This run uses the IHP SG13G2 PDK with a modified .lib file. The gates' delay, capacitance and power values were changed, so the results differ from those of the original IHP SG13G2. The other PDK files (.lef, .gds, wire RC) are unchanged.

File: src/rtl/flag_progress_anim.sv
// Animated Progress Pride flag pixel generator.
// Produces the chevron/rainbow colour of the current pixel one cycle after the
// coordinates are presented. Chevrons can wipe in from the left, and the
// rainbow field can scroll vertically, both paced by frame_start strobes.
//
// Ports:
//   clk          pixel clock
//   rst_n        asynchronous active-low reset
//   pix_x        current pixel column
//   pix_y        current pixel row
//   frame_start  one-cycle pulse per frame, paces the animation
//   go           one-cycle start pulse; samples mode
//   mode         0 static, 1 wipe-in, 2 scroll, 3 treated as static
//   color        registered pixel colour, RRGGBB
//   busy         high while a wipe is in progress
//   done         high once a wipe has completed; cleared by go or reset
module flag_progress_anim #(
   parameter int unsigned V_ACTIVE   = 480,
   parameter int unsigned CHEVRON_W  = 60,
   parameter int unsigned N_CHEVRONS = 5,
   parameter int unsigned APEX       = 180,
   parameter int unsigned STEP       = 4,
   parameter int unsigned SPEED_DIV  = 1
) (
   input  logic       clk,
   input  logic       rst_n,
   input  logic [9:0] pix_x,
   input  logic [9:0] pix_y,
   input  logic       frame_start,
   input  logic       go,
   input  logic [1:0] mode,
   output logic [5:0] color,
   output logic       busy,
   output logic       done
);

   localparam int unsigned CW = 6;
   localparam int unsigned PW = 10;
   localparam int unsigned AW = 16;
   localparam int unsigned DW = 8;

   localparam int unsigned STRIPE_H   = V_ACTIVE / 6;
   localparam int          SLIDE_RAW  = int'(V_ACTIVE / 2 + N_CHEVRONS * CHEVRON_W) - int'(APEX);
   localparam int          SLIDE_INIT = (SLIDE_RAW > 0) ? SLIDE_RAW : 0;

   localparam logic [CW-1:0] WHITE  = 6'h3F;
   localparam logic [CW-1:0] PINK   = 6'h3B;
   localparam logic [CW-1:0] LTBLUE = 6'h1F;
   localparam logic [CW-1:0] BROWN  = 6'h24;
   localparam logic [CW-1:0] BLACK  = 6'h00;
   localparam logic [CW-1:0] RED    = 6'h30;
   localparam logic [CW-1:0] ORANGE = 6'h34;
   localparam logic [CW-1:0] YELLOW = 6'h3C;
   localparam logic [CW-1:0] GREEN  = 6'h0C;
   localparam logic [CW-1:0] BLUE   = 6'h03;
   localparam logic [CW-1:0] PURPLE = 6'h22;

   typedef enum logic [1:0] {
      S_IDLE   = 2'd0,
      S_WIPE   = 2'd1,
      S_HOLD   = 2'd2,
      S_SCROLL = 2'd3
   } state_t;

   state_t        state_q, state_d;
   logic [AW-1:0] slide_q, slide_d;
   logic [AW-1:0] scroll_q, scroll_d;
   logic [DW-1:0] div_q, div_d;
   logic          busy_d, done_d;
   logic [CW-1:0] color_d;
   logic          advance_c;
   logic [AW-1:0] scroll_sum_c;

   logic signed [AW-1:0] y_c;
   logic signed [AW-1:0] tri_y_c;
   logic signed [AW-1:0] x_eff_c;
   logic        [AW-1:0] row_c;

   function automatic logic [CW-1:0] chevron_color(input int idx);
      case (idx)
         0:       chevron_color = WHITE;
         1:       chevron_color = PINK;
         2:       chevron_color = LTBLUE;
         3:       chevron_color = BROWN;
         default: chevron_color = BLACK;
      endcase
   endfunction

   // Pixel colour: folded chevron test first, rainbow stripe otherwise
   always_comb begin
      y_c     = AW'(pix_y);
      tri_y_c = (pix_y < PW'(V_ACTIVE / 2)) ? y_c : (AW'(V_ACTIVE - 1) - y_c);
      x_eff_c = AW'(pix_x) + slide_q;

      // Single conditional subtract is enough: pix_y and scroll are both below V_ACTIVE
      row_c = AW'(pix_y) + scroll_q;
      if (row_c >= AW'(V_ACTIVE)) begin
         row_c = row_c - AW'(V_ACTIVE);
      end

      if      (row_c < AW'(1 * STRIPE_H)) color_d = RED;
      else if (row_c < AW'(2 * STRIPE_H)) color_d = ORANGE;
      else if (row_c < AW'(3 * STRIPE_H)) color_d = YELLOW;
      else if (row_c < AW'(4 * STRIPE_H)) color_d = GREEN;
      else if (row_c < AW'(5 * STRIPE_H)) color_d = BLUE;
      else                                color_d = PURPLE;

      // Walk outermost to innermost so the lowest matching band is applied last
      for (int i = int'(N_CHEVRONS) - 1; i >= 0; i--) begin
         if (x_eff_c < (tri_y_c + AW'((i + 1) * int'(CHEVRON_W) - int'(APEX)))) begin
            color_d = chevron_color(i);
         end
      end
   end

   // Next-state logic: go restarts from any state, otherwise frame pacing
   always_comb begin
      state_d      = state_q;
      slide_d      = slide_q;
      scroll_d     = scroll_q;
      div_d        = div_q;
      busy_d       = busy;
      done_d       = done;
      advance_c    = 1'b0;
      scroll_sum_c = scroll_q + AW'(STEP);

      if (go) begin
         div_d  = '0;
         done_d = 1'b0;
         case (mode)
            2'd1: begin
               state_d  = S_WIPE;
               slide_d  = AW'(SLIDE_INIT);
               scroll_d = '0;
               busy_d   = 1'b1;
            end
            2'd2: begin
               state_d  = S_SCROLL;
               slide_d  = '0;
               scroll_d = '0;
               busy_d   = 1'b0;
            end
            default: begin
               state_d  = S_IDLE;
               slide_d  = '0;
               scroll_d = '0;
               busy_d   = 1'b0;
            end
         endcase
      end else begin
         case (state_q)
            S_IDLE: begin
               div_d    = '0;
               slide_d  = '0;
               scroll_d = '0;
            end
            S_HOLD: begin
               div_d   = '0;
               slide_d = '0;
            end
            S_WIPE, S_SCROLL: begin
               if (frame_start) begin
                  if (div_q >= DW'(SPEED_DIV - 1)) begin
                     div_d     = '0;
                     advance_c = 1'b1;
                  end else begin
                     div_d = div_q + DW'(1);
                  end
               end
               if (advance_c && (state_q == S_WIPE)) begin
                  if (slide_q <= AW'(STEP)) begin
                     slide_d = '0;
                     state_d = S_HOLD;
                     busy_d  = 1'b0;
                     done_d  = 1'b1;
                  end else begin
                     slide_d = slide_q - AW'(STEP);
                  end
               end
               if (advance_c && (state_q == S_SCROLL)) begin
                  scroll_d = (scroll_sum_c >= AW'(V_ACTIVE)) ? (scroll_sum_c - AW'(V_ACTIVE))
                                                              : scroll_sum_c;
               end
            end
            default: begin
               state_d = S_IDLE;
            end
         endcase
      end
   end

   // State and output registers
   always_ff @(posedge clk or negedge rst_n) begin
      if (!rst_n) begin
         state_q  <= S_IDLE;
         slide_q  <= '0;
         scroll_q <= '0;
         div_q    <= '0;
         busy     <= 1'b0;
         done     <= 1'b0;
         color    <= '0;
      end else begin
         state_q  <= state_d;
         slide_q  <= slide_d;
         scroll_q <= scroll_d;
         div_q    <= div_d;
         busy     <= busy_d;
         done     <= done_d;
         color    <= color_d;
      end
   end

endmodule

File: config.mk
export PLATFORM = ihp-sg13g2
export DESIGN_NAME = flag_progress_anim
export DESIGN_NICKNAME = d
export VERILOG_FILES = /design/src/rtl/flag_progress_anim.sv
export SDC_FILE = /design/constraint.sdc
export NUM_CORES = 1
export LEC_CHECK = 0
export ABC_AREA = 1
export ABC_CLOCK_PERIOD_IN_PS = 5650
export BUFFER_PORTS_ARGS = -buffer_cell sg13g2_buf_4
export CELL_PAD_IN_SITES_DETAIL_PLACEMENT = 2
export CELL_PAD_IN_SITES_GLOBAL_PLACEMENT = 2
export CORE_ASPECT_RATIO = 0.6
export CORE_MARGIN = 20
export CORE_UTILIZATION = 39
export CTS_CLUSTER_SIZE = 5
export DETAILED_ROUTE_END_ITERATION = 7
export LIB_FILES = /design/modified/sg13g2_stdcell_typ_1p20V_25C.lib
export PLACE_DENSITY = 0.92
export SLEW_MARGIN = 20
export SYNTH_ARGS = -nofsm -noshare
export SYNTH_HDL_FRONTEND = slang
export SYNTH_SLANG_ARGS = --single-unit
export TNS_END_PERCENT = 30
File: constraint.sdc
create_clock -name clk -period 5.65 [get_ports clk]
set_clock_uncertainty 0.15 [all_clocks]
set_input_delay 0.2825 -clock clk [delete_from_list [all_inputs] [get_ports clk]]
set_output_delay 0.2825 -clock clk [all_outputs]
set_load 0.02 [all_outputs]
File: ihp-sg13g2_excerpts/config.mk
# From ihp-sg13g2/config.mk (excerpt)
# A value set with ?= is a default, which the design's own settings replace.
export DONT_USE_CELLS += \
sg13g2_lgcp_1 \
sg13g2_sighold \
sg13g2_slgcp_1 \
sg13g2_dfrbp_2
export IO_PLACER_V ?= Metal2
export IO_PLACER_H ?= Metal3
export MIN_ROUTING_LAYER    ?= Metal2
export MAX_ROUTING_LAYER    ?= Metal5
File: ihp-sg13g2_excerpts/tech.lef
# From ihp-sg13g2/lef/sg13g2_tech.lef (excerpt)
LAYER Metal1
  TYPE ROUTING ;
  DIRECTION HORIZONTAL ;
  PITCH 0.42 ;
  WIDTH 0.16 ;
END Metal1
LAYER Metal2
  TYPE ROUTING ;
  DIRECTION VERTICAL ;
  PITCH 0.48 ;
  WIDTH 0.20 ;
END Metal2
LAYER Metal3
  TYPE ROUTING ;
  DIRECTION HORIZONTAL ;
  PITCH 0.42 ;
  WIDTH 0.20 ;
END Metal3
LAYER Metal4
  TYPE ROUTING ;
  DIRECTION VERTICAL ;
  PITCH 0.48 ;
  WIDTH 0.20 ;
END Metal4
LAYER Metal5
  TYPE ROUTING ;
  DIRECTION HORIZONTAL ;
  PITCH 0.42 ;
  WIDTH 0.20 ;
END Metal5
# From ihp-sg13g2/lef/sg13g2_stdcell.lef (excerpt)
SITE CoreSite
  CLASS CORE ;
  SIZE 0.48 BY 3.78 ;
END CoreSite
File: ihp-sg13g2_excerpts/setRC.tcl
# From ihp-sg13g2/setRC.tcl (excerpt)
# kohm/um and pF/um, for estimates until the routed wires are extracted.
set_layer_rc -layer Metal2 -resistance 2.53519E-03 -capacitance 1.69121E-04
set_layer_rc -layer Metal3 -resistance 1.54329E-03 -capacitance 1.82832E-04
set_layer_rc -layer Metal4 -resistance 6.31424E-04 -capacitance 1.66454E-04
set_layer_rc -layer Metal5 -resistance 6.84051E-04 -capacitance 8.57431E-05
set_wire_rc -signal -resistance 2.07259E-03 -capacitance 1.73072E-04
set_wire_rc -clock -resistance 2.48603E-03 -capacitance 1.44812E-04
File: ihp-sg13g2_excerpts/modified/cells.lib
/* modified .lib: these are not the original PDK's values */
/* Excerpt of the modified library that the flow read. Cells: for some kinds of gate, the type with
   the most total area after synthesis of the first run. Some cells of the worst setup path after
   layout of the first run are included. Some of that path's arcs have their delay table, with only
   the index points near the path's slews and loads. Further tables are examples, with their first
   few index points only. Other cells, attributes and tables are omitted. */
/* /design/modified/sg13g2_stdcell_typ_1p20V_25C.lib (modified) */
library (sg13g2_stdcell_typ_1p20V_25C) {
  delay_model : table_lookup;
  capacitive_load_unit (1,pf);
  leakage_power_unit : "1pW";
  time_unit : "1ns";
  voltage_unit : "1V";
  input_threshold_pct_fall : 50;
  input_threshold_pct_rise : 50;
  nom_voltage : 1.2;
  output_threshold_pct_fall : 50;
  output_threshold_pct_rise : 50;
  slew_lower_threshold_pct_fall : 20;
  slew_lower_threshold_pct_rise : 20;
  slew_upper_threshold_pct_fall : 80;
  slew_upper_threshold_pct_rise : 80;
  power_lut_template (POWER_7x7ds1) {
    variable_1 : input_transition_time;
    variable_2 : total_output_net_capacitance;
  }
  lu_table_template (TIMING_DELAY_7x7ds1) {
    variable_1 : input_net_transition;
    variable_2 : total_output_net_capacitance;
  }
  power_lut_template (passive_POWER_7x1ds1) {
    variable_1 : input_transition_time;
  }
  cell (sg13g2_a22oi_1) {
    area : 10.8486;
    cell_leakage_power : 81.9304;
    pin (Y) {
      direction : "output";
      function : "!((A1*A2)+(B1*B2))";
      max_capacitance : 0.3;
      timing () {
        related_pin : "A1";
        timing_sense : negative_unate;
        timing_type : combinational;
        cell_rise (TIMING_DELAY_7x7ds1) {
          index_1 ("0.0186, 0.0966");
          index_2 ("0.001, 0.0234");
          values ( \
            "0.085439, 0.293169", \
            "0.129604, 0.345792" \
          );
        }
      }
    }
    pin (A1) {
      direction : "input";
      capacitance : 0.00322775;
    }
    pin (A2) {
      direction : "input";
      capacitance : 0.00321952;
    }
    pin (B1) {
      direction : "input";
      capacitance : 0.00315938;
    }
    pin (B2) {
      direction : "input";
      capacitance : 0.00313601;
    }
  }
  cell (sg13g2_and2_1) {
    area : 9.072;
    cell_leakage_power : 53.6679;
    pin (X) {
      direction : "output";
      function : "(A*B)";
      max_capacitance : 0.3;
      timing () {
        related_pin : "A";
        timing_sense : positive_unate;
        timing_type : combinational;
        cell_rise (TIMING_DELAY_7x7ds1) {
          index_1 ("0.0186, 0.0966, 0.174");
          index_2 ("0.001, 0.0234, 0.039");
          values ( \
            "0.0742532, 0.151292, 0.200239", \
            "0.110306, 0.188434, 0.237297", \
            "0.133964, 0.213018, 0.262134" \
          );
        }
      }
    }
    pin (A) {
      direction : "input";
      capacitance : 0.00213575;
    }
    pin (B) {
      direction : "input";
      capacitance : 0.00213034;
    }
  }
  cell (sg13g2_buf_1) {
    area : 7.2576;
    pin (X) {
      direction : "output";
      function : "A";
      max_capacitance : 0.3;
      timing () {
        related_pin : "A";
        timing_sense : positive_unate;
        timing_type : combinational;
        cell_rise (TIMING_DELAY_7x7ds1) {
          index_1 ("0.0186, 0.0966, 0.174");
          index_2 ("0.039, 0.0648");
          values ( \
            "0.244692, 0.355461", \
            "0.297027, 0.407623", \
            "0.330088, 0.44087" \
          );
        }
      }
    }
    pin (A) {
      direction : "input";
      capacitance : 0.00174281;
    }
  }
  cell (sg13g2_buf_8) {
    area : 23.5872;
    cell_leakage_power : 256.295;
    pin (X) {
      direction : "output";
      function : "A";
      max_capacitance : 2.4;
    }
    pin (A) {
      direction : "input";
      capacitance : 0.00659565;
    }
  }
  cell (sg13g2_dfrbpq_1) {
    area : 48.9888;
    cell_leakage_power : 214.417;
    pin (Q) {
      direction : "output";
      function : "IQ";
      max_capacitance : 0.3;
      timing () {
        related_pin : "CLK";
        timing_sense : non_unate;
        timing_type : rising_edge;
        cell_rise (TIMING_DELAY_7x7ds1) {
          index_1 ("0.0186, 0.0966, 0.174");
          index_2 ("0.001, 0.0234, 0.039");
          values ( \
            "0.19539, 0.276945, 0.33109", \
            "0.242354, 0.324627, 0.378918", \
            "0.27444, 0.356563, 0.410839" \
          );
        }
      }
    }
    pin (CLK) {
      direction : "input";
      capacitance : 0.0025758;
      internal_power () {
        rise_power (passive_POWER_7x1ds1) {
          index_1 ("0.0186, 0.0966, 0.174");
          values ( \
            "0.0144713, 0.0139653, 0.0139998" \
          );
        }
      }
    }
    pin (D) {
      direction : "input";
      capacitance : 0.00132025;
    }
    pin (RESET_B) {
      direction : "input";
      capacitance : 0.00473059;
    }
    ff (IQ,IQN) {
      clear : "RESET_B'";
      clocked_on : "CLK";
      next_state : "D";
    }
  }
  cell (sg13g2_inv_1) {
    area : 5.4432;
    cell_leakage_power : 25.2013;
    pin (Y) {
      direction : "output";
      function : "!(A)";
      max_capacitance : 0.3;
      timing () {
        related_pin : "A";
        timing_sense : negative_unate;
        timing_type : combinational;
        cell_fall (TIMING_DELAY_7x7ds1) {
          index_1 ("0.0186, 0.0966, 0.174");
          index_2 ("0.001, 0.0234");
          values ( \
            "0.0272408, 0.098843", \
            "0.0543674, 0.161455", \
            "0.0690573, 0.208096" \
          );
        }
      }
    }
    pin (A) {
      direction : "input";
      capacitance : 0.00217926;
    }
  }
  cell (sg13g2_nand2_1) {
    area : 7.2576;
    cell_leakage_power : 54.4346;
    pin (Y) {
      direction : "output";
      function : "!(A*B)";
      max_capacitance : 0.3;
      timing () {
        related_pin : "A";
        timing_sense : negative_unate;
        timing_type : combinational;
        cell_rise (TIMING_DELAY_7x7ds1) {
          index_1 ("0.0186, 0.0966, 0.174, 0.3294, 0.6408");
          index_2 ("0.001, 0.0234, 0.039");
          values ( \
            "0.0272616, 0.104232, 0.156115", \
            "0.0524467, 0.155416, 0.209149", \
            "0.0650152, 0.19597, 0.256121", \
            "0.0808019, 0.258822, 0.33434", \
            "0.0987251, 0.350076, 0.451968" \
          );
        }
      }
      internal_power () {
        related_pin : "B";
        rise_power (POWER_7x7ds1) {
          index_1 ("0.0186, 0.0966, 0.174");
          index_2 ("0.001, 0.0234");
          values ( \
            "0.0035294, 0.00379634", \
            "0.00325338, 0.00355004", \
            "0.00346387, 0.00343846" \
          );
        }
      }
    }
    pin (A) {
      direction : "input";
      capacitance : 0.00245304;
    }
    pin (B) {
      direction : "input";
      capacitance : 0.0025314;
    }
  }
  cell (sg13g2_nand2_2) {
    area : 10.8864;
    pin (Y) {
      direction : "output";
      function : "!(A*B)";
      max_capacitance : 0.6;
      timing () {
        related_pin : "A";
        timing_sense : negative_unate;
        timing_type : combinational;
        cell_rise (TIMING_DELAY_7x7ds1) {
          index_1 ("0.0186, 0.0966, 0.174");
          index_2 ("0.001, 0.0468");
          values ( \
            "0.0245338, 0.104032", \
            "0.0467663, 0.155222", \
            "0.0575086, 0.195556" \
          );
        }
      }
    }
    pin (A) {
      direction : "input";
      capacitance : 0.00475288;
    }
    pin (B) {
      direction : "input";
      capacitance : 0.00485616;
    }
  }
  cell (sg13g2_nand3_1) {
    area : 9.072;
    pin (Y) {
      direction : "output";
      function : "!(A*B*C)";
      max_capacitance : 0.3;
      timing () {
        related_pin : "B";
        timing_sense : negative_unate;
        timing_type : combinational;
        cell_rise (TIMING_DELAY_7x7ds1) {
          index_1 ("0.0966, 0.174");
          index_2 ("0.001, 0.0234, 0.039, 0.0648");
          values ( \
            "0.0684564, 0.163708, 0.217104, 0.3032", \
            "0.0865564, 0.205686, 0.264678, 0.353699" \
          );
        }
      }
    }
    pin (A) {
      direction : "input";
      capacitance : 0.0024478;
    }
    pin (B) {
      direction : "input";
      capacitance : 0.00255807;
    }
    pin (C) {
      direction : "input";
      capacitance : 0.00253229;
    }
  }
  cell (sg13g2_nor2_1) {
    area : 7.2576;
    cell_leakage_power : 48.0956;
    pin (Y) {
      direction : "output";
      function : "!(A+B)";
      max_capacitance : 0.3;
      timing () {
        related_pin : "B";
        timing_sense : negative_unate;
        timing_type : combinational;
        cell_fall (TIMING_DELAY_7x7ds1) {
          index_1 ("0.0966, 0.174, 0.3294, 0.6408");
          index_2 ("0.001, 0.0234, 0.039");
          values ( \
            "0.0470842, 0.130561, 0.171338", \
            "0.0594525, 0.168031, 0.216025", \
            "0.0750674, 0.224059, 0.285914", \
            "0.0951828, 0.306056, 0.390303" \
          );
        }
      }
      internal_power () {
        related_pin : "B";
        rise_power (POWER_7x7ds1) {
          index_1 ("0.0186, 0.0966, 0.174");
          index_2 ("0.001, 0.0234");
          values ( \
            "0.00307025, 0.00364451", \
            "0.0029556, 0.00329636", \
            "0.00316739, 0.00326596" \
          );
        }
      }
    }
    pin (A) {
      direction : "input";
      capacitance : 0.00294946;
    }
    pin (B) {
      direction : "input";
      capacitance : 0.00283149;
    }
  }
  cell (sg13g2_o21ai_1) {
    area : 9.072;
    cell_leakage_power : 73.4512;
    pin (Y) {
      direction : "output";
      function : "!((A1+A2)*B1)";
      max_capacitance : 0.3;
      timing () {
        related_pin : "A1";
        timing_sense : negative_unate;
        timing_type : combinational;
        cell_rise (TIMING_DELAY_7x7ds1) {
          index_1 ("0.0186, 0.0966");
          index_2 ("0.001, 0.0234, 0.039");
          values ( \
            "0.108283, 0.362276, 0.536194", \
            "0.154464, 0.414772, 0.589149" \
          );
        }
      }
    }
    pin (A1) {
      direction : "input";
      capacitance : 0.0023938;
    }
    pin (A2) {
      direction : "input";
      capacitance : 0.00237183;
    }
    pin (B1) {
      direction : "input";
      capacitance : 0.00227884;
    }
  }
  cell (sg13g2_or2_1) {
    area : 9.072;
    cell_leakage_power : 67.788;
    pin (X) {
      direction : "output";
      function : "(A+B)";
      max_capacitance : 0.3;
      timing () {
        related_pin : "A";
        timing_sense : positive_unate;
        timing_type : combinational;
        cell_rise (TIMING_DELAY_7x7ds1) {
          index_1 ("0.0186, 0.0966, 0.174");
          index_2 ("0.001, 0.0234");
          values ( \
            "0.0535484, 0.116224", \
            "0.0888539, 0.152027", \
            "0.111622, 0.175621" \
          );
        }
      }
    }
    pin (A) {
      direction : "input";
      capacitance : 0.00170344;
    }
    pin (B) {
      direction : "input";
      capacitance : 0.00158501;
    }
  }
  cell (sg13g2_xnor2_1) {
    area : 14.5152;
    cell_leakage_power : 105.174;
    pin (Y) {
      direction : "output";
      function : "!(A^B)";
      max_capacitance : 0.3;
      timing () {
        related_pin : "A";
        timing_sense : non_unate;
        timing_type : combinational;
        cell_rise (TIMING_DELAY_7x7ds1) {
          index_1 ("0.0186, 0.0966");
          index_2 ("0.001, 0.0234, 0.039");
          values ( \
            "0.0777864, 0.266573, 0.395176", \
            "0.117171, 0.312574, 0.441697" \
          );
        }
      }
    }
    pin (A) {
      direction : "input";
      capacitance : 0.00460987;
    }
    pin (B) {
      direction : "input";
      capacitance : 0.00417241;
    }
  }
}
The following results are with the modified .lib, not the original.
## The excerpt's cells in the synthesized netlist of the first run

Instances and area:

| cell type | count | total area (um2) |
|---|---|---|
| dfrbpq_1 | 38 | 1861.6 |
| nand2_1 | 197 | 1429.7 |
| nor2_1 | 118 | 856.4 |
| inv_1 | 104 | 566.1 |
| xnor2_1 | 31 | 450.0 |
| nand3_1 | 49 | 444.5 |
| o21ai_1 | 42 | 381.0 |
| nand2_2 | 20 | 217.7 |
| a22oi_1 | 17 | 184.4 |
| and2_1 | 6 | 54.4 |
| buf_8 | 2 | 47.2 |
| buf_1 | 6 | 43.5 |
| or2_1 | 1 | 9.1 |
| types not in the excerpt (18) | 131 | 1346.3 |
| total | 762 | 7892.0 |

## Cell delays on the worst setup path of the routed design of the first run

Extracted parasitics: loads include the wires, and delays are computed at the effective capacitance, not at the whole load.

- Path type: input to register
- Arrival at the input port: 0.2825 ns

Arc by arc:

| cell type | timing arc | edges | wire delay to the input (ns) | slew at the input (ns) | load capacitance (pF) | cell delay (ns) | arrival at the output (ns) |
|---|---|---|---|---|---|---|---|
| buf_4 | A -> X | rise -> rise | 0.0001 | 0.0002 | 0.0071 | 0.1016 | 0.3842 |
| buf_1 | A -> X | rise -> rise | 0.0001 | 0.0369 | 0.0496 | 0.3017 | 0.6860 |
| nand2_1 | B -> Y | rise -> fall | 0.0011 | 0.3178 | 0.0119 | 0.1981 | 0.8851 |
| nand2_1 | A -> Y | fall -> rise | 0.0001 | 0.1377 | 0.0032 | 0.0705 | 0.9557 |
| inv_1 | A -> Y | rise -> fall | 0.0000 | 0.0617 | 0.0046 | 0.0570 | 1.0128 |
| nor2b_1 | B_N -> Y | fall -> fall | 0.0000 | 0.0383 | 0.0085 | 0.0931 | 1.1059 |
| nor2_1 | B -> Y | fall -> rise | 0.0001 | 0.0533 | 0.0093 | 0.1055 | 1.2115 |
| nand2_2 | A -> Y | rise -> fall | 0.0000 | 0.1080 | 0.0110 | 0.0930 | 1.3046 |
| nand2_2 | A -> Y | fall -> rise | 0.0001 | 0.0687 | 0.0114 | 0.0611 | 1.3658 |
| nand3_1 | A -> Y | rise -> fall | 0.0001 | 0.0500 | 0.0034 | 0.0831 | 1.4490 |
| nand2_1 | A -> Y | fall -> rise | 0.0000 | 0.0690 | 0.0234 | 0.1370 | 1.5860 |
| nand3_1 | A -> Y | rise -> fall | 0.0007 | 0.1294 | 0.0205 | 0.2538 | 1.8406 |
| nand2_1 | A -> Y | fall -> rise | 0.0001 | 0.2377 | 0.0063 | 0.1070 | 1.9477 |
| nand2_2 | A -> Y | rise -> fall | 0.0001 | 0.0859 | 0.0290 | 0.1412 | 2.0889 |
| nand3_1 | B -> Y | fall -> rise | 0.0008 | 0.1251 | 0.0270 | 0.1917 | 2.2814 |
| nand2_2 | A -> Y | rise -> fall | 0.0006 | 0.1608 | 0.0090 | 0.0997 | 2.3816 |
| nand2b_2 | B -> Y | fall -> rise | 0.0001 | 0.0724 | 0.0118 | 0.0630 | 2.4447 |
| nand2_1 | A -> Y | rise -> fall | 0.0001 | 0.0523 | 0.0054 | 0.0720 | 2.5168 |
| nor2_1 | A -> Y | fall -> rise | 0.0001 | 0.0734 | 0.0199 | 0.1886 | 2.7055 |
| nor2_1 | B -> Y | rise -> fall | 0.0006 | 0.1958 | 0.0082 | 0.0984 | 2.8044 |
| nor2_2 | B -> Y | fall -> rise | 0.0001 | 0.0724 | 0.0097 | 0.0820 | 2.8866 |
| nand2_1 | A -> Y | rise -> fall | 0.0001 | 0.0696 | 0.0039 | 0.0706 | 2.9572 |
| nand2_1 | A -> Y | fall -> rise | 0.0000 | 0.0513 | 0.0055 | 0.0555 | 3.0128 |
| nand2_1 | A -> Y | rise -> fall | 0.0001 | 0.0562 | 0.0076 | 0.0855 | 3.0983 |
| nand2_2 | A -> Y | fall -> rise | 0.0001 | 0.0704 | 0.0034 | 0.0444 | 3.1428 |

- Arrival time: 3.1428 ns
- Required time: 5.6153 ns
- Slack: 2.4725 ns

The following results are with the modified .lib, not the original.
==> Flow_metrics.wiki, run 1 <==
{| class="wikitable"
! Metric !! Value
|-
| Worst hold-check path type || in2reg
|-
| Time the worst path needs with I/O delays and setup || 3.18 ns
|-
| Buffers added on ports || 33
|-
| Most common cell in the synthesized netlist || nand2_1
|-
| Post-CTS Hold Fix Bufs || 0
|-
| Areal power density over the cells || 198 mW/mm²
|-
| Synth area leaders || dfrbpq_1 (24%), nand2_1 (18%), nor2_1 (11%)
|-
| Average wire per cell in the routed design || 25.9 µm
|-
| Fraction of Metal4 tracks used by global routing || 0%
|-
| Post-route cell area || 0.00853 mm²
|-
| WHS || 0.125 ns
|-
| Total area of multi-input combinational cells || 0.00524 mm²
|-
| I/O pin total || 34
|-
| # setup viols final || 0
|-
| Post-synth top area cell || dfrbpq_1
|-
| Number of nets with antenna violations after routing || 0
|-
| Xor-xnor portion of the synthesized cell area || 6.62%
|-
| Simple-gate area share of the yosys netlist || 50.5%
|-
| Cts repair resizes || 0
|-
| Insertion delay to the later sink of the worst-skew pair || 0.27 ns
|-
| Grt ovf || 0
|-
| Clock net sink count || 38
|-
| RePlAce Congestion || 0.512
|-
| Distinct cell type count after synthesis || 31
|-
| Slew at the pin with the worst max-slew slack || 0.546 ns
|-
| Cell count after synthesis || 762
|-
| Compound-Gate Fraction of Synth Area || 9.28%
|-
| Starting density of the core || 40.7%
|-
| Horizontal extent of the die || 224 µm
|-
| Cell types with the highest counts after synthesis || nand2_1 (197), nor2_1 (118), inv_1 (104)
|-
| Crit path top cell by count || nand2_1
|-
| Post-synthesis mux area share || 0%
|-
| First-pass GRT wire length || 33.6 mm
|-
| Area occupied by registers || 0.00186 mm²
|-
| Worst setup path category || in2reg
|-
| Nature of the critical path endpoint || flip-flop
|-
| Post-Route Setup TNS || 0 ns
|-
| Via Count || 4812
|-
| GRT Total Usage || 8.40%
|-
| Clock Root Buffer || buf_8
|-
| Unrepaired setup endpoints after global routing || no
|-
| Wirelength, routed || 20.8 mm
|-
| H-Tree Level Count || 3
|-
| Metal3 routing resource usage after global routing || 14.0%
|-
| Inserted Diodes || 0
|-
| First-pass iteration count of the detailed router || 4
|-
| Clock Tree Buf Depth || 2
|-
| Arr. time, crit path || 3.14 ns
|-
| Post-CTS Setup Inserts || 0
|-
| Fmax || 315 MHz
|-
| Via count of the first global-routing pass || 5332
|-
| Critical path fanouts, max || 8
|-
| Dominant synthesized flop cell || dfrbpq_1
|-
| Tapcells || 0
|-
| Leakage || 368 nW
|-
| Worst-path cell with the longest stage delay || buf_1
|-
| IR drop worst, VDD || 0.00710 V
|-
| Clock tree from TritonCTS || done
|-
| Total power after layout || 1.69 mW
|-
| Synthesis-stage register bit count || 38
|-
| Grt peak-use layer || Metal2
|-
| Detailed-placement wirelength estimate || 17.8 mm
|-
| Sequential share of the synthesized area || 23.6%
|-
| Core Box Area || 0.0194 mm²
|-
| Yosys warns || 1
|-
| Slew margin rel. || 78.2%
|-
| Status || finished, final reports clean
|-
| Overall die area || 0.0336 mm²
|-
| Maximum cell stage delay along the critical path || 0.30 ns
|-
| Clock slew seen by the registers of the worst setup and hold paths || 0.04 ns
|-
| Number of remaining DRC errors || 0
|-
| Max-fanout violation count || 0
|-
| Data required, critical path || 5.62 ns
|-
| Nature of the critical path startpoint || input pin
|-
| Total of fill cells in the finished design || 1482
|-
| Final Hold Viols || 0
|-
| First-iteration detailed-routing DRC count || 202
|-
| Die H || 150 µm
|-
| Pin count of the biggest net entering global routing || 9
|-
| Via-to-Cell Ratio || 5.98
|-
| Metal2 Track Usage GR || 20.4%
|-
| Ratio of final minimum period to clock period || 56.2%
|-
| Dominant combinational cell family by area after synthesis || simple AND/OR/NAND/NOR gates
|-
| Site row count || 28
|-
| Initial antenna violation count || 0
|-
| CTS Buf Count || 9
|-
| Synthesized area per cell || 10.4 µm²
|-
| Fraction of final layout cells sized beyond drive strength 1 || 11.8%
|-
| Fraction of synthesized cell area taken by the top area cell type || 23.6%
|-
| P&R area growth vs syn || 8.07%
|-
| Post-synthesis net count || 788
|-
| Instance area at placement || 0.00829 mm²
|-
| Count of pins over their slew limit || 0
|-
| Net count reported at finish || 831
|-
| Count of maximum capacitance violations || 0
|-
| Cell area after synthesis || 0.00789 mm²
|}
==> registers in the layout, indices dropped and copies added (netlist names) <==
name,count
color,6
done,1
scroll_q,14
state_q,2
slide_q,14
busy,1
==> cell type report <==
| cell class | instances | area share [%] |
|---|---|---|
| multi-input combinational | 600 | 61.4 |
| sequential | 38 | 21.8 |
| inverter | 112 | 7.36 |
| timing repair buffer | 44 | 6.55 |
| clock buffer | 11 | 2.83 |
==> path summary, 6_finish.rpt <==
path                              from  cells past startpoint      endpoint  slack, ns
max                           pix_y[5]                     25      color[2]       2.47
min                                 go                      2          done       0.12
max reg2reg                scroll_q[4]                     24      color[2]       2.52
min reg2reg                slide_q[15]                      1   slide_q[15]       0.28
max in group asynchronous        rst_n                      3   scroll_q[9]       4.37
min in group asynchronous        rst_n                      1  scroll_q[14]       0.16
==> where the power goes <==
part	switching, mW	internal [mW]
logic	0.413	0.396
registers	0.0306	0.585
clock network	0.0711	0.192
total	0.515	1.17
==> per-layer routing <==
layer	wire (µm)	up-vias
Metal4	344	0
Metal5	0	-
Metal3	9880	68
Metal1	-	2480
Metal2	10600	2264
==> per-stage QoR <==
step	instances	util, %	setup slack (ns)
after floorplan	762	-	3.25
after global placement	794	42.7	2.40
after detailed placement	794	42.7	2.24
after CTS	805	44.0	2.51
after global routing	805	44.0	2.16
final	805	44.0	2.47
==> worst max-delay path: cells and delay by family <==
family	cells	cell delay, ns
and+or+nand+nor	22	2.39
buffers and inverters	3	0.46
==> kinds of logic after synthesis <==
family | after synthesis
DFF | 38
AOI/OAI and AO/OA | 77
and+or+nand+nor | 487
buffers and inverters | 124
xor gates and xnor gates | 36
==> placed cells by master (no fill, tap or decap), types with 14 or more instances in the layout <==
master    count
buf_4        35
nand3_1      49
xnor2_1      31
dfrbpq_1     38
nor2b_1      26
nor3_1       16
a22oi_1      17
o21ai_1      42
a21oi_1      17
nor2_1      118
nand2_2      20
nor2_2       14
inv_1       104
nand2b_1     21
nand2_1     197
Note: power is estimated with default switching activity, not from simulation.
==> inputs of run 2 (changes only) <==
ABC_AREA = 0   (was 1)
ABC_CLOCK_PERIOD_IN_PS = 3130   (was 5650)
PLACE_DENSITY = 0.88   (was 0.92)
clock period = 3.13 ns   (was 5.65 ns; I/O delays follow)
The following results are with the modified .lib, not the original.
==> run 2 against run 1 <==
Effect of this change:
- the flow now finishes with violations (setup timing)
- first-iteration DRC count grew 130%
- register-to-register slack lost 3.2 ns
- hold slack lost 0.10 ns
- sequential power grew 69%
- sequential cell count is the same
- sequential share of layout area shrank 5.0 points
- synthesized area grew 21%
- critical path depth shrank 10
- setup slack lost 3.2 ns
- highest routed layer is now Metal5
==> Flow_metrics.wiki, run 2 <==
{| class="wikitable"
! Metric !! Value
|-
| Post-Route Setup TNS || -4.10 ns
|-
| P&R area growth vs syn || 16.6%
|-
| Clock slew seen by the registers of the worst setup and hold paths || 0.04 ns
|-
| Via-to-Cell Ratio || 7.02
|-
| RePlAce Congestion || 0.557
|-
| Post-synthesis net count || 854
|-
| H-Tree Level Count || 3
|-
| Cell area after synthesis || 0.00951 mm²
|-
| Sequential share of the synthesized area || 19.6%
|-
| Arr. time, crit path || 3.82 ns
|-
| Critical path fanouts, max || 4
|-
| Nature of the critical path startpoint || flip-flop
|-
| Dominant synthesized flop cell || dfrbpq_1
|-
| Max-fanout violation count || 0
|-
| Insertion delay to the later sink of the worst-skew pair || 0.27 ns
|-
| Nature of the critical path endpoint || flip-flop
|-
| Post-synth top area cell || dfrbpq_1
|-
| Average wire per cell in the routed design || 34.4 µm
|-
| Ratio of final minimum period to clock period || 123%
|-
| Site row count || 31
|-
| Xor-xnor portion of the synthesized cell area || 7.33%
|-
| Slew margin rel. || 80.5%
|-
| Time the worst path needs with I/O delays and setup || 3.84 ns
|-
| Clock tree from TritonCTS || done
|-
| Synthesized area per cell || 11.5 µm²
|-
| Detailed-placement wirelength estimate || 27.0 mm
|-
| Most common cell in the synthesized netlist || o21ai_1
|-
| I/O pin total || 34
|-
| Final Instance Count excl. Fillers || 990
|-
| Number of remaining DRC errors || 0
|-
| Synthesis-stage register bit count || 38
|-
| Worst setup margin || -0.708 ns
|-
| Dpl cells || 955
|-
| Worst setup path category || reg2reg
|-
| Post-synthesis mux area share || 1.72%
|-
| Tapcells || 0
|-
| Die H || 161 µm
|-
| Cell count after synthesis || 828
|-
| Total of fill cells in the finished design || 1702
|-
| Leakage || 427 nW
|-
| Highest-count cells in the layout ignoring fill and taps || buf_1 (182), o21ai_1 (97), nor2_1 (79)
|-
| Areal power density over the cells || 290 mW/mm²
|-
| First-iteration detailed-routing DRC count || 474
|-
| Slew at the pin with the worst max-slew slack || 0.489 ns
|-
| Yosys warns || 1
|-
| First-pass iteration count of the detailed router || 4
|-
| Worst hold-check path type || in2reg
|-
| Count of maximum capacitance violations || 0
|-
| Leading cell type in the layout, fill and taps excluded || buf_1
|-
| Net count reported at finish || 1016
|-
| Fraction of final layout cells sized beyond drive strength 1 || 9.39%
|-
| Overall die area || 0.0389 mm²
|-
| Pin count of the biggest net entering global routing || 9
|-
| Inserted Diodes || 0
|-
| Clock Tree Buf Depth || 2
|-
| Grt ovf || 0
|-
| Leading registers by flop count || scroll_q (14), slide_q (14), color (6)
|-
| Count of pins over their slew limit || 0
|-
| Clock Root Buffer || buf_8
|-
| Data required, critical path || 3.11 ns
|-
| Failing checks || setup timing
|-
| GRT Total Usage || 10.9%
|-
| IR drop worst, VDD || 0.00536 V
|-
| Synth area leaders || dfrbpq_1 (20%), o21ai_1 (9.3%), a21oi_1 (7.1%)
|-
| Distinct cell type count after synthesis || 35
|-
| Initial antenna violation count || 0
|-
| Fraction of synthesized cell area taken by the top area cell type || 19.6%
|-
| Compound-Gate Fraction of Synth Area || 25.9%
|-
| Fmax || 261 MHz
|-
| Cell types with the highest counts after synthesis || o21ai_1 (97), nor2_1 (80), a21oi_1 (74)
|-
| Via count of the first global-routing pass || 6962
|-
| Horizontal extent of the die || 242 µm
|-
| Status || finished, violations left
|-
| Dominant combinational cell family by area after synthesis || simple AND/OR/NAND/NOR gates
|-
| Final Hold Viols || 0
|-
| Post-route cell area || 0.0111 mm²
|-
| Core Box Area || 0.0236 mm²
|-
| Via Count || 6946
|-
| WHS || 0.0206 ns
|-
| Clock net sink count || 38
|-
| CTS Buf Count || 9
|-
| Number of nets with antenna violations after routing || 0
|-
| Starting density of the core || 40.4%
|-
| First-pass GRT wire length || 50.0 mm
|-
| Instance area at placement || 0.0105 mm²
|-
| Buffers added on ports || 33
|-
| # setup viols final || 6
|-
| Simple-gate area share of the yosys netlist || 34.2%
|-
| Unrepaired setup endpoints after global routing || yes
|-
| Wirelength, routed || 34.1 mm
|}
==> run 2: cell types whose count changed after synthesis, sizes merged, moves of 18 or more <==
cell    delta
a21o      +20
inv       -76
or2       +26
nor2      -52
nand4     +19
o21ai     +55
a21oi     +61
buf       +80
nor2b     -18
nand2    -155
a221oi    +26
==> run 2: metrics by stage <==
| stage | worst slack (ns) | power, mW | util, % |
|---|---|---|---|
| after CTS | -0.407 | 3.07 | 46.2 |
| after floorplan | 0.0529 | 2.07 | - |
| final | -0.708 | 3.22 | 47.0 |
| after global routing | -0.857 | 3.36 | 47.0 |
| after global placement | -0.363 | 2.41 | 44.5 |
| after detailed placement | -0.698 | 2.53 | 44.5 |
==> run 2: logic make-up after synthesis <==
group / after synthesis
AOI/OAI and AO/OA: 241
xor gates and xnor gates: 48
DFF: 38
buffers and inverters: 128
muxes: 9
and+or+nand+nor: 364
==> run 2: power by group <==
group / total, mW / switching [mW] / internal [mW]
clock network: 0.476 / 0.129 / 0.346
registers: 1.04 / 0.0493 / 0.989
logic: 1.70 / 0.866 / 0.839
==> run 2: metal layers <==
metal,GRT usage (%),wire length [µm],part of all wire (%)
Metal4,0.282,1860,5.4
Metal3,16.6,14500,43
Metal2,28.2,17700,52
Metal5,0,24,0.070
==> run 2: critical path, cell delays in order (launching register included) <==
cell	delay, ns
dfrbpq_2	0.29
buf_8	0.16
xnor2_1	0.19
a221oi_1	0.35
nor2_1	0.17
a221oi_1	0.33
buf_2	0.26
nand2b_1	0.17
a21o_1	0.28
nand4_1	0.21
a21oi_2	0.27
nor3_2	0.11
o21ai_1	0.21
nand3_1	0.23
buf_1	0.20
or2_1	0.12
==> run 2: layout make-up <==
class,count,area (µm²),share of cell area [%]
clock buffers,11,241,2.18
repair buffers,243,2130,19.2
multi-input cells,662,6650,60.0
inverters,36,196,1.77
flip-flops and latches,38,1870,16.8
==> run 2: path summary, 6_finish.rpt <==
kind / from / to / slack (ns) / cells past startpoint
worst max-delay path: slide_q[2] / color[3] / -0.71 / 15
worst min-delay path: mode[1] / state_q[1] / 0.02 / 3
worst max register to register: slide_q[2] / color[3] / -0.71 / 15
worst min register to register: busy / busy / 0.26 / 2
max in group asynchronous: rst_n / scroll_q[5] / 1.40 / 4
min in group asynchronous: rst_n / scroll_q[11] / 0.59 / 2
==> run 2: timing repair <==
action,CTS,global route
resized for setup,10,19
pin swaps,17,13
endpoints found under the hold margin,1,1
setup buffers,13,9
hold buffers,1,1
setup endpoints to repair,6,14
